**src/rtl/sigmoid_bwd_serial.sv**
```systemverilog
// Sigmoid backward pass: out_grad = grad * y * (1 - y), using one serial
// shift-add multiplier that is run twice per operand pair.
module sigmoid_bwd_serial #(
   parameter int DATA_W = 16,
   parameter int FRAC_W = 9
) (
   input  logic              clk,
   input  logic              rst_n,
   input  logic              in_valid,
   output logic              in_ready,
   input  logic [DATA_W-1:0] in_y,
   input  logic [DATA_W-1:0] in_grad,
   output logic              out_valid,
   input  logic              out_ready,
   output logic [DATA_W-1:0] out_grad,
   output logic              out_clamp
);

   // state | meaning
   // IDLE  | waiting for an operand pair, in_ready=1
   // MUL1  | serial multiply d = (yc * (1 - yc)) >> FRAC_W
   // MUL2  | serial multiply |grad| * d, signed and scaled at the last step
   // DONE  | result presented until out_ready
   localparam logic [1:0] ST_IDLE = 2'd0;
   localparam logic [1:0] ST_MUL1 = 2'd1;
   localparam logic [1:0] ST_MUL2 = 2'd2;
   localparam logic [1:0] ST_DONE = 2'd3;

   localparam int                CNT_W    = $clog2(DATA_W);
   localparam int                PROD_W   = 2 * DATA_W;
   localparam logic [CNT_W-1:0]  CNT_LAST = CNT_W'(DATA_W - 1);
   localparam logic [DATA_W-1:0] ONE      = DATA_W'(1) << FRAC_W;

   logic [1:0]        state_q, state_d;
   logic [CNT_W-1:0]  cnt_q, cnt_d;
   logic [PROD_W-1:0] mcand_q, mcand_d;
   logic [DATA_W-1:0] mplier_q, mplier_d;
   logic [PROD_W-1:0] acc_q, acc_d;
   logic [DATA_W-1:0] gabs_q, gabs_d;
   logic              grad_neg_q, grad_neg_d;
   logic              clamp_q, clamp_d;
   logic [DATA_W-1:0] out_grad_q, out_grad_d;
   logic              out_clamp_q, out_clamp_d;

   logic [DATA_W-1:0]        yc;
   logic                     y_clip;
   logic [PROD_W-1:0]        acc_sum;
   logic signed [PROD_W-1:0] prod_s;

   always_comb begin
      yc     = in_y;
      y_clip = 1'b0;
      if (in_y[DATA_W-1]) begin
         yc     = '0;
         y_clip = 1'b1;
      end else if (in_y > ONE) begin
         yc     = ONE;
         y_clip = 1'b1;
      end

      acc_sum = acc_q + (mplier_q[0] ? mcand_q : '0);
      prod_s  = grad_neg_q ? -$signed(acc_sum) : $signed(acc_sum);

      state_d     = state_q;
      cnt_d       = cnt_q;
      mcand_d     = mcand_q;
      mplier_d    = mplier_q;
      acc_d       = acc_q;
      gabs_d      = gabs_q;
      grad_neg_d  = grad_neg_q;
      clamp_d     = clamp_q;
      out_grad_d  = out_grad_q;
      out_clamp_d = out_clamp_q;

      case (state_q)
         ST_IDLE: begin
            if (in_valid) begin
               state_d    = ST_MUL1;
               cnt_d      = '0;
               mcand_d    = {{DATA_W{1'b0}}, yc};
               mplier_d   = ONE - yc;
               acc_d      = '0;
               grad_neg_d = in_grad[DATA_W-1];
               gabs_d     = in_grad[DATA_W-1] ? -in_grad : in_grad;
               clamp_d    = y_clip;
            end
         end
         ST_MUL1: begin
            acc_d    = acc_sum;
            mcand_d  = mcand_q << 1;
            mplier_d = mplier_q >> 1;
            cnt_d    = cnt_q + 1'b1;
            // last partial product: reload the engine for |grad| * d
            if (cnt_q == CNT_LAST) begin
               state_d  = ST_MUL2;
               cnt_d    = '0;
               mcand_d  = {{DATA_W{1'b0}}, gabs_q};
               mplier_d = DATA_W'(acc_sum >> FRAC_W);
               acc_d    = '0;
            end
         end
         ST_MUL2: begin
            acc_d    = acc_sum;
            mcand_d  = mcand_q << 1;
            mplier_d = mplier_q >> 1;
            cnt_d    = cnt_q + 1'b1;
            if (cnt_q == CNT_LAST) begin
               state_d     = ST_DONE;
               cnt_d       = '0;
               out_grad_d  = DATA_W'(prod_s >>> FRAC_W);
               out_clamp_d = clamp_q;
            end
         end
         ST_DONE: begin
            if (out_ready) begin
               state_d = ST_IDLE;
            end
         end
         default: state_d = ST_IDLE;
      endcase
   end

   always_ff @(posedge clk or negedge rst_n) begin
      if (!rst_n) begin
         state_q     <= ST_IDLE;
         cnt_q       <= '0;
         mcand_q     <= '0;
         mplier_q    <= '0;
         acc_q       <= '0;
         gabs_q      <= '0;
         grad_neg_q  <= 1'b0;
         clamp_q     <= 1'b0;
         out_grad_q  <= '0;
         out_clamp_q <= 1'b0;
      end else begin
         state_q     <= state_d;
         cnt_q       <= cnt_d;
         mcand_q     <= mcand_d;
         mplier_q    <= mplier_d;
         acc_q       <= acc_d;
         gabs_q      <= gabs_d;
         grad_neg_q  <= grad_neg_d;
         clamp_q     <= clamp_d;
         out_grad_q  <= out_grad_d;
         out_clamp_q <= out_clamp_d;
      end
   end

   assign in_ready  = (state_q == ST_IDLE);
   assign out_valid = (state_q == ST_DONE);
   assign out_grad  = out_grad_q;
   assign out_clamp = out_clamp_q;

endmodule

```
**config.mk**
```make
export PLATFORM = asap7
export DESIGN_NAME = sigmoid_bwd_serial
export DESIGN_NICKNAME = d
export VERILOG_FILES = /design/src/rtl/sigmoid_bwd_serial.sv
export SDC_FILE = /design/constraint.sdc
export NUM_CORES = 1
export LEC_CHECK = 0
export ABC_AREA = 0
export BUFFER_PORTS_ARGS = -buffer_cell BUFx2_ASAP7_75t_R
export CAP_MARGIN = 10
export CORE_ASPECT_RATIO = 2
export CORE_MARGIN = 1
export CORE_UTILIZATION = 42
export CORNER = BC
export DETAILED_ROUTE_END_ITERATION = 8
export PLACE_DENSITY = 0.69
export RECOVER_POWER = 25
export SLEW_MARGIN = 15
export SYNTH_ARGS = -nofsm -noshare
export SYNTH_HDL_FRONTEND = slang
export SYNTH_SLANG_ARGS = --single-unit
```
**constraint.sdc**
```tcl
# times in ps, capacitances in fF
create_clock -name clk -period 610 [get_ports clk]
set_clock_uncertainty 5 [all_clocks]
set_input_delay 91.5 -clock clk [delete_from_list [all_inputs] [get_ports clk]]
set_output_delay 91.5 -clock clk [all_outputs]
set_load 1 [all_outputs]
```
==> run_results.csv, run 1 <==
group,metric,value,unit
run_status,outcome,"finished clean",
global_route,grt_util_m4,0.01843,
die,rows,91,
synthesis,yosysWarnings,1,
sta,fin_hold_ws,34.51,ps
route,drc,0,
synthesis,ys.flop_type,"DFFASRHQNx1",
setup_path,crit_path_end_kind,"register",
clock_network,cts_resized,0,
synthesis,synth_area,127.9,µm²
layout,fill_cells,1527,
setup_path,startpoint_type,"register",
synthesis,async_flop_share,1.000,
synthesis,ys_seq_elements,107,
placed_design,post-place-ws,143.3,ps
die,die-area,382.4,µm²
layout,n_antenna_cell,0,
power,power_density,14530,nW/µm²
clock_network,cts_max_path_buffers,2,
clock_network,post-cts-setup-buffers,0,
sta,worst_pin_slew,225.9,ps
synthesis,seq_area_frac_synth,0.3172,
global_route,m2_usage,0.1986,
clock_network,h-tree-depth,3,
sta,hold_violations,0,
clock_network,ctsHoldBuffers,0,
layout,area_delta_synth_final,8.335,%
clock_network,clkSlewWorstSetupHoldPaths,16,ps
placed_design,place_hpwl,2.081,mm
setup_path,critPathKind,"reg2reg",
die,core,301.2,µm²
die,pin_count,55,
power,p_leak,74.08,nW
setup_path,cp.required,635,ps
sta,timing.final.crit_share,0.7789,
sta,fmax,2105,MHz
route,dr.pass1.iters,4,
route,via_per_inst,7.543,
synthesis,synth_cell_types,49,
synthesis,avgSynthCellArea,0.1388,µm²
synthesis,syn_inst,921,
setup_path,worstRegToRegCells,15,
min_path,hold_path_class,"reg2reg",
route,drt_wl_total,2.763,mm
placed_design,port_buffers,54,
sta,tns,0,ps
clock_network,cts_tree,"done",
layout,drive_gt1_frac,0.3595,
global_route,grt_max_degree,78,
layout,regArea,40.56,µm²
clock_network,numCtsBuffers,9,
sta,rsz0062_at_grt,"no",
flow_run,maxCapViolCount,0,
setup_path,crit_fanout,20,
route,wl_per_cell,2.297,µm
placed_design,gp_congestion,0.5756,
global_route,gr-total-overflow,0,
die,die_w,14.34,µm
layout,multiInputGateArea,76.73,µm²
global_route,grt_use_total,0.08770,
global_route,grt_pass1_wl,4.314,mm
power,ir_drop,0.004425,V
layout,post-route-util,0.4599,
die,start_util,0.4246,
clock_network,clk_latency,45,ps
sta,setup_viol,0,
layout,layout_common_cells,"DFFASRHQNx1 (107), TIEHIx1 (107), INVx1 (76)",
die,die_y,26.67,µm
placed_design,dpl.cell_count,1186,
clock_network,cts.sinks,107,
route,ant_nets,0,
setup_path,cp_data_arrival_time,500,ps
clock_network,cts.root.buffer_cell,"BUFx8",
min_path,whs_path_depth,1,
layout,final_nets,1054,
sta,finalWorstSetupSlack,134.9,ps
sta,report.final.slew_viol_count,0,
route,drt-initial-drc-count,238,
global_route,grt_pass1_vias,8173,
global_route,busiest_layer,"M2",
sta,min_period,475.1,ps
sta,slew_headroom,0.2941,
route,num_vias,9074,
layout,final_cells,1203,
global_route,grtUsagem3,0.1901,
flip-flops by register name, indices dropped and copies added, names as in the netlist:
| signal | flops |
|---|---|
| state_q | 2 |
| out_grad | 16 |
| mcand_q | 25 |
| mplier_q | 16 |
| grad_neg_q | 1 |
| gabs_q | 16 |
| out_clamp | 1 |
| clamp_q | 1 |
| cnt_q | 4 |
| acc_q | 25 |
per-stage QoR:
| stage | power [mW] | instance area (µm²) |
|---|---|---|
| after floorplan | 1.721 | 132.5 |
| after global placement | 1.797 | 135.2 |
| after detailed placement | 1.815 | 135.4 |
| after CTS | 1.998 | 138.0 |
| after global routing | 2.077 | 138.5 |
| final | 2.013 | 138.5 |
Yosys cell counts (2+ instances only):
cell type / n / area share
XNOR2x1: 2 / 0.0027
OAI22x1: 40 / 0.046
OR4x1: 25 / 0.020
XNOR2x2: 69 / 0.087
XOR2x1: 3 / 0.0041
OA211x2: 7 / 0.0064
OA222x2: 17 / 0.023
AO21x1: 38 / 0.026
OR5x1: 14 / 0.013
OAI21x1: 21 / 0.019
AO221x1: 10 / 0.011
DFFASRHQNx1: 107 / 0.32
OA22x2: 9 / 0.010
AND3x2: 2 / 0.0016
AND5x1: 7 / 0.0064
OA31x2: 3 / 0.0051
BUFx4f: 3 / 0.0027
AO22x1: 2 / 0.0021
AND4x1: 8 / 0.0064
OR3x1: 45 / 0.031
OR2x2: 46 / 0.031
NOR2x1: 34 / 0.023
XOR2x2: 16 / 0.020
NAND2x1: 47 / 0.032
OA21x2: 69 / 0.055
AND3x1: 25 / 0.017
INVx1: 76 / 0.026
NOR3x1: 5 / 0.0063
NAND3x1: 3 / 0.0038
AO21x2: 3 / 0.0024
BUFx3: 6 / 0.0041
BUFx6f: 6 / 0.0068
BUFx2: 66 / 0.038
AOI211x1: 4 / 0.0055
AND2x2: 16 / 0.011
AO32x1: 2 / 0.0018
AO31x2: 4 / 0.0073
BUFx12f: 2 / 0.0041
AOI21x1: 28 / 0.026
AO211x2: 5 / 0.0091
MAJx2: 14 / 0.014
AO33x2: 5 / 0.0057
final timing paths:
kind	startpoint	end	slack (ps)
setup / recovery	mplier_q[0]$_DFFE_PN0P_	out_grad[11]$_DFFE_PN0P_	135
hold / removal	gabs_q[1]$_DFFE_PN0P_	gabs_q[1]$_DFFE_PN0P_	35
setup reg to reg	mplier_q[0]$_DFFE_PN0P_	out_grad[11]$_DFFE_PN0P_	135
hold reg to reg	gabs_q[1]$_DFFE_PN0P_	gabs_q[1]$_DFFE_PN0P_	35
max in group asynchronous	rst_n	mcand_q[20]$_DFFE_PN0P_	382
min in group asynchronous	rst_n	out_clamp$_DFFE_PN0P_	70
final cells by class:
cell class	count	share of cell area
Tap cell	182	0.03831
Multi-Input combinational cell	653	0.5539
Clock buffer	11	0.01389
Tie cell	107	0.03379
Inverter	76	0.02400
Clock inverter	4	0.004421
Timing Repair Buffer	63	0.03884
Sequential cell	107	0.2928
where the power goes:
group          internal [mW]  switching, mW  leakage, nW  total, mW
Clock                 0.0868         0.0971         1.99      0.184
Sequential             0.384          0.199         11.9      0.582
Combinational          0.652          0.594         60.2       1.25
per-layer routing:
metal	vias to the layer above	wire, µm	share of wire
M7	-	0	0
M6	0	0	0
M5	0	35	0.013
M4	29	263	0.095
M3	532	1493	0.54
M2	5165	970	0.35
M1	3348	-	-
kinds of logic (layout without fill, tap and decap cells):
kind of cell               Yosys count  count (layout)  synth area share
and+or+nand+nor                    279             279            0.2060
AOI/OAI and AO/OA                  269             269            0.2647
buffers and inverters              160             154           0.08233
DFF                                107             107            0.3172
xor gates and xnor gates            90              90            0.1135
adders and majority gates           15              15           0.01596
other                                1             107         0.0003421
critical path: stages, from the launching register on:
cell and delay (ps):
DFFASRHQNx1 47, BUFx3 29, OR2x2 27, NOR2x1 13, FAx1 30, AO21x1 22, AO221x1 25, AO32x1 36
AO221x1 40, AND5x1 28, OR5x1 42, OA211x2 36, AND2x2 17, OA21x2 17, XOR2x2 24, OA21x2 14
No activity file was read; power rests on OpenSTA's default activity.
==> run 2, diff against run 1 <==
Settings changed: PLACE_DENSITY 0.69 to 0.71.
Clock period 610 ps to 427 ps, I/O delays scaled along.
==> run 2 against run 1 <==
The run now ends with capacitance limit, slew limit, setup timing unresolved. Combinational power increased by 46%. Total power up 43%. Maximum frequency up 9.1%. First-iteration DRC count increased by 19%. Final area is 0.87% higher. Sequential cell count unchanged. Cell count up 1.3%. Non-clock buffer count grew 15. Critical path depth fell by 2. Count of clock-buffer cells in the layout down 2. Register-to-register slack got worse by 140 ps. Critical endpoint is now out_grad[15]$_DFFE_PN0P_.
==> run_results.csv, run 2 (synthesized netlist as in run 1, its figures left out) <==
group,metric,value,unit
run_status,outcome,"complete, but fails checks",
run_status,violations,"capacitance limit, slew limit, setup timing",
layout,fin_area,139.7,µm²
sta,fin_hold_ws,29.94,ps
die,die-area,382.4,µm²
layout,layout_common_cells,"DFFASRHQNx1 (107), TIEHIx1 (107), INVx1 (76)",
power,power_density,20670,nW/µm²
power,internal_power,1.595,mW
min_path,worstHoldStart,"out_ready",
sta,fmax,2296,MHz
placed_design,dpl.cell_count,1203,
setup_path,crit_path_end_kind,"register",
sta,slew_headroom,-0.1352,
sta,hold_violations,0,
setup_path,cp-startpoint,"mplier_q[0]$_DFFE_PN0P_",
placed_design,place_hpwl,2.061,mm
sta,timing.final.crit_share,1.020,
route,drt_wl_total,2.762,mm
global_route,grt_max_degree,108,
die,die_w,14.34,µm
power,p_clk_frac,0.090,
power,power,2.888,mW
global_route,gr-total-overflow,0,
flow_run,maxCapViolCount,1,
sta,min_period,435.5,ps
die,core,301.2,µm²
placed_design,port_buffers,54,
placed_design,place_area,137.1,µm²
layout,post-route-util,0.4640,
setup_path,r2r_start,"mplier_q[0]$_DFFE_PN0P_",
sta,worst_pin_slew,363.3,ps
sta,finalWorstSetupSlack,-8.470,ps
global_route,grt_use_total,0.08827,
die,start_util,0.4246,
placed_design,post-place-ws,9.809,ps
clock_network,post-cts-setup-buffers,0,
min_path,hold_path_class,"in2reg",
power,p_leak,74.96,nW
clock_network,cts.sinks,107,
sta,tns,-33.71,ps
clock_network,ctsHoldBuffers,0,
global_route,grt_pass1_wl,4.330,mm
power,power_frac_comb,0.632,
setup_path,cp.required,454,ps
route,via_per_inst,7.584,
sta,setup_viol,5,
layout,top_regs,"acc_q x25, mcand_q x25",
clock_network,h-tree-depth,3,
die,rows,91,
sta,report.final.slew_viol_count,108,
route,wl_per_cell,2.266,µm
power,p_seq_frac,0.278,
clock_network,clkSlewWorstSetupHoldPaths,18,ps
clock_network,clk_latency,47,ps
setup_path,cp_data_arrival_time,462,ps
setup_path,crit_fanout,57,
layout,final_nets,1069,
clock_network,cts_tree,"done",
clock_network,cts.root.buffer_cell,"BUFx8",
power,power.switching,1.293,mW
power,sw_frac_of_total,0.4478,
route,drc,0,
layout,n_antenna_cell,0,
layout,drive_gt1_frac,0.3732,
layout,area_delta_synth_final,9.282,%
layout,final_cells,1219,
route,dr.pass1.iters,4,
sta,rsz0062_at_grt,"no",
clock_network,cts_max_path_buffers,2,
die,die_y,26.67,µm
placed_design,gp_congestion,0.5815,
setup_path,startpoint_type,"register",
clock_network,numCtsBuffers,9,
die,pin_count,55,
power,ir_drop,0.005537,V
layout,fill_cells,1535,
route,drt-initial-drc-count,283,
route,num_vias,9245,
route,ant_nets,0,
setup_path,critPathKind,"reg2reg",
global_route,grt_pass1_vias,8162,
## run 2: cell count changes in the layout (fill, tap and decap cells not counted), sizes merged
cell	change
INV	+2
BUF	+13
CKINVDC	+1
## run 2: power by group through the flow
stage,clock network (mW),logic (mW),registers (mW)
after floorplan,0,1.86,0.641
after global placement,0,1.80,0.804
after detailed placement,0,1.81,0.807
after CTS,0.262,1.82,0.799
after global routing,0.272,1.89,0.815
final,0.259,1.83,0.802
## run 2: path summary, 6_finish.rpt
kind	slack (ps)	end	cells after the start
min reg2reg	34	mplier_q[15]$_DFFE_PN0P_	1
min	30	state_q[1]$_DFFE_PN0P_	3
max reg2reg	-8	out_grad[15]$_DFFE_PN0P_	13
max	-8	out_grad[15]$_DFFE_PN0P_	13
max in group asynchronous	244	mcand_q[17]$_DFFE_PN0P_	2
min in group asynchronous	99	out_grad[0]$_DFFE_PN0P_	2
## run 2: timing repair
| item | CTS | global route |
|---|---|---|
| setup endpoints to repair | 0 | 7 |
| resized for setup | 0 | 2 |
| hold endpoints to repair | 0 | 0 |
## run 2: cell type report
| cell class | instances | area (µm²) | share of cell area |
|---|---|---|---|
| multi-input combinational | 653 | 77.06 | 0.5514 |
| timing repair buffer | 78 | 6.138 | 0.04393 |
| clock buffer | 9 | 1.575 | 0.01127 |
| tap | 182 | 5.307 | 0.03798 |
| sequential | 107 | 40.56 | 0.2903 |
| inverter | 76 | 3.324 | 0.02379 |
| tie | 107 | 4.680 | 0.03349 |
| clock inverter | 7 | 1.094 | 0.007826 |
## run 2: routing by layer
layer	part of all wire	GRT usage	wire, µm	vias to the layer above
M7	0	0	0	-
M6	0	0	0	0
M5	0.015	0.01740	41	0
M4	0.092	0.02457	254	37
M3	0.53	0.1905	1477	545
M2	0.36	0.1956	989	5287
M1	-	-	-	3376
## run 2: worst max-delay path: stages (launching register included)
cell	delay, ps
DFFASRHQNx1	44
BUFx3	19
BUFx6f	20
INVx1	43
AND5x1	39
NOR3x1	17
AO221x1	26
AND2x2	19
XNOR2x2	29
AND5x2	38
AND4x2	32
AO31x2	18
XOR2x1	16
OA21x2	16
==> run 3, diff against run 2 <==
Settings changed: REMOVE_ABC_BUFFERS from default to 1.
==> run 3 against run 2 <==
The flow finishes with violations (setup timing). Total power rose by 1.2%. Combinational power barely moved. Die area did not move. Clock power rose by 11%. Register-to-register slack improved by 2 ps. Global-route usage fell by 0.44 points. Critical endpoint is now out_grad[14]$_DFFE_PN0P_. Largest power group unchanged. Highest routed layer is now M6.
==> run_results.csv, run 3 (synthesized netlist as in run 1, its figures left out) <==
group,metric,value,unit
layout,n_antenna_cell,0,
die,die_y,26.67,µm
clock_network,clkSlewWorstSetupHoldPaths,17,ps
run_status,violations,"setup timing",
power,ir_drop,0.005459,V
sta,tns,-20.42,ps
setup_path,crit_fanout,69,
setup_path,crit_path_end_kind,"register",
clock_network,numCtsBuffers,9,
sta,slew_headroom,0.4416,
layout,final_nets,1074,
setup_path,r2r_start,"mplier_q[0]$_DFFE_PN0P_",
run_status,outcome,"complete, but fails checks",
die,core,301.2,µm²
setup_path,path_cells,"BUFx3 > BUFx6f > BUFx6f > NOR2x1 > XNOR2x2 > OR4x1 > OR2x2 > OR3x1 > OA21x2 > XNOR2x2 > AND4x2 > AO21x2 > XNOR2x1 > OA21x2",
placed_design,place_hpwl,2.020,mm
route,via_per_inst,7.510,
die,rows,91,
global_route,grt_pass1_vias,8089,
die,die_w,14.34,µm
clock_network,clk_latency,46,ps
layout,regArea,40.56,µm²
sta,setup_viol,4,
power,p_leak,75.67,nW
setup_path,cp_slowest_stage_delay,44,ps
route,drc,0,
placed_design,post-place-ws,8.621,ps
setup_path,worstRegToRegCells,14,
route,ant_nets,0,
clock_network,h-tree-depth,3,
route,routed.top_layer,"M6",
sta,rsz0062_at_grt,"no",
layout,top_regs,"acc_q x25, mcand_q x25",
route,wl_per_cell,2.176,µm
min_path,hold_path_class,"in2async",
power,power_density,20830,nW/µm²
route,drt_wl_total,2.664,mm
setup_path,cp.required,453,ps
sta,finalWorstSetupSlack,-6.412,ps
route,wl_m4,247,µm
route,wl_m3,1.446,mm
route,dr.pass1.iters,4,
layout,area_delta_synth_final,9.783,%
global_route,grt_use_total,0.08388,
power,power,2.924,mW
setup_path,startpoint_type,"register",
route,num_vias,9192,
route,drt-m2-wl,920,µm
global_route,gr-total-overflow,0,
global_route,grt_pass1_wl,4.186,mm
die,die-area,382.4,µm²
setup_path,cp-startpoint,"mplier_q[0]$_DFFE_PN0P_",
clock_network,cts_max_path_buffers,2,
layout,fill_cells,1513,
sta,report.final.slew_viol_count,0,
layout,layout_common_cells,"DFFASRHQNx1 (107), TIEHIx1 (107), INVx1 (76)",
sta,fmax,2307,MHz
route,drt-initial-drc-count,305,
placed_design,gp_congestion,0.5974,
sta,worst_pin_slew,178.7,ps
placed_design,port_buffers,54,
sta,min_period,433.4,ps
layout,drive_gt1_frac,0.3733,
sta,timing.final.crit_share,1.015,
setup_path,cp_data_arrival_time,459,ps
clock_network,cts_tree,"done",
clock_network,post-cts-setup-buffers,0,
flow_run,maxCapViolCount,0,
layout,multiInputGateArea,76.75,µm²
clock_network,cts.root.buffer_cell,"BUFx8",
global_route,grt_max_degree,70,
clock_network,cts.sinks,107,
die,start_util,0.4246,
die,pin_count,55,
sta,hold_violations,0,
setup_path,crit_path_top_delay_cell,"DFFASRHQNx1",
setup_path,critPathKind,"reg2reg",
==> run 3: cell types whose count changed in the layout (fill, tap and decap cells not counted), sizes merged <==
cell,delta
BUF,+8
INV,-3
==> run 3: final timing paths <==
kind / endpoint / slack, ps
min: out_clamp$_DFFE_PN0P_ / 19
max: out_grad[14]$_DFFE_PN0P_ / -6
max reg2reg: out_grad[14]$_DFFE_PN0P_ / -6
min reg2reg: mplier_q[15]$_DFFE_PN0P_ / 34
min in group clk: gabs_q[0]$_DFFE_PN0P_ / 31
max in group asynchronous: acc_q[14]$_DFFE_PN0P_ / 290
==> run 3: final cells by class <==
type                       count  area share
multi-input combinational    653      0.5467
sequential                   107      0.2889
timing repair buffer          83     0.04757
tap                          182     0.03781
tie                          107     0.03334
inverter                      76     0.02368
clock buffer                  12     0.01579
clock inverter                 4    0.006128
==> run 3: critical path: cells and delay by family, from the launching register on <==
family,cells,cell delay (ps)
buffers and inverters,3,79
and+or+nand+nor,5,114
AOI/OAI and AO/OA,3,52
xor gates and xnor gates,3,76
DFF,1,44
==> run 3: layer usage <==
metal  vias to the layer above  global-route usage
M5                           2             0.01825
M2                        5219              0.1829
M1                        3387                   -
M4                          42             0.01792
M6                           0                   0
M3                         542              0.1863
M7                           -                   0
==> run 3: timing repair <==
action	CTS	global route
hold buffers	0	0
resized for setup	0	3
endpoints found under the setup margin	0	5
==> run 3: where the power goes <==
group	internal, mW	switching [mW]	total, mW
logic	0.948	0.888	1.84
registers	0.547	0.252	0.800
clock network	0.146	0.142	0.288
total	1.64	1.28	2.92
==> run 3: stage by stage <==
stage	std cells	cell area, µm²	utilization	hold slack [ps]
2_1_floorplan	943	125.3	-	31.84
3_3_place_gp	1207	137.2	0.4554	33.71
3_5_place_dp	1207	137.2	0.4554	33.91
4_1_cts	1223	140.2	0.4657	19.99
5_1_grt	1224	140.4	0.4661	18.11
6_report	1224	140.4	0.4661	18.74
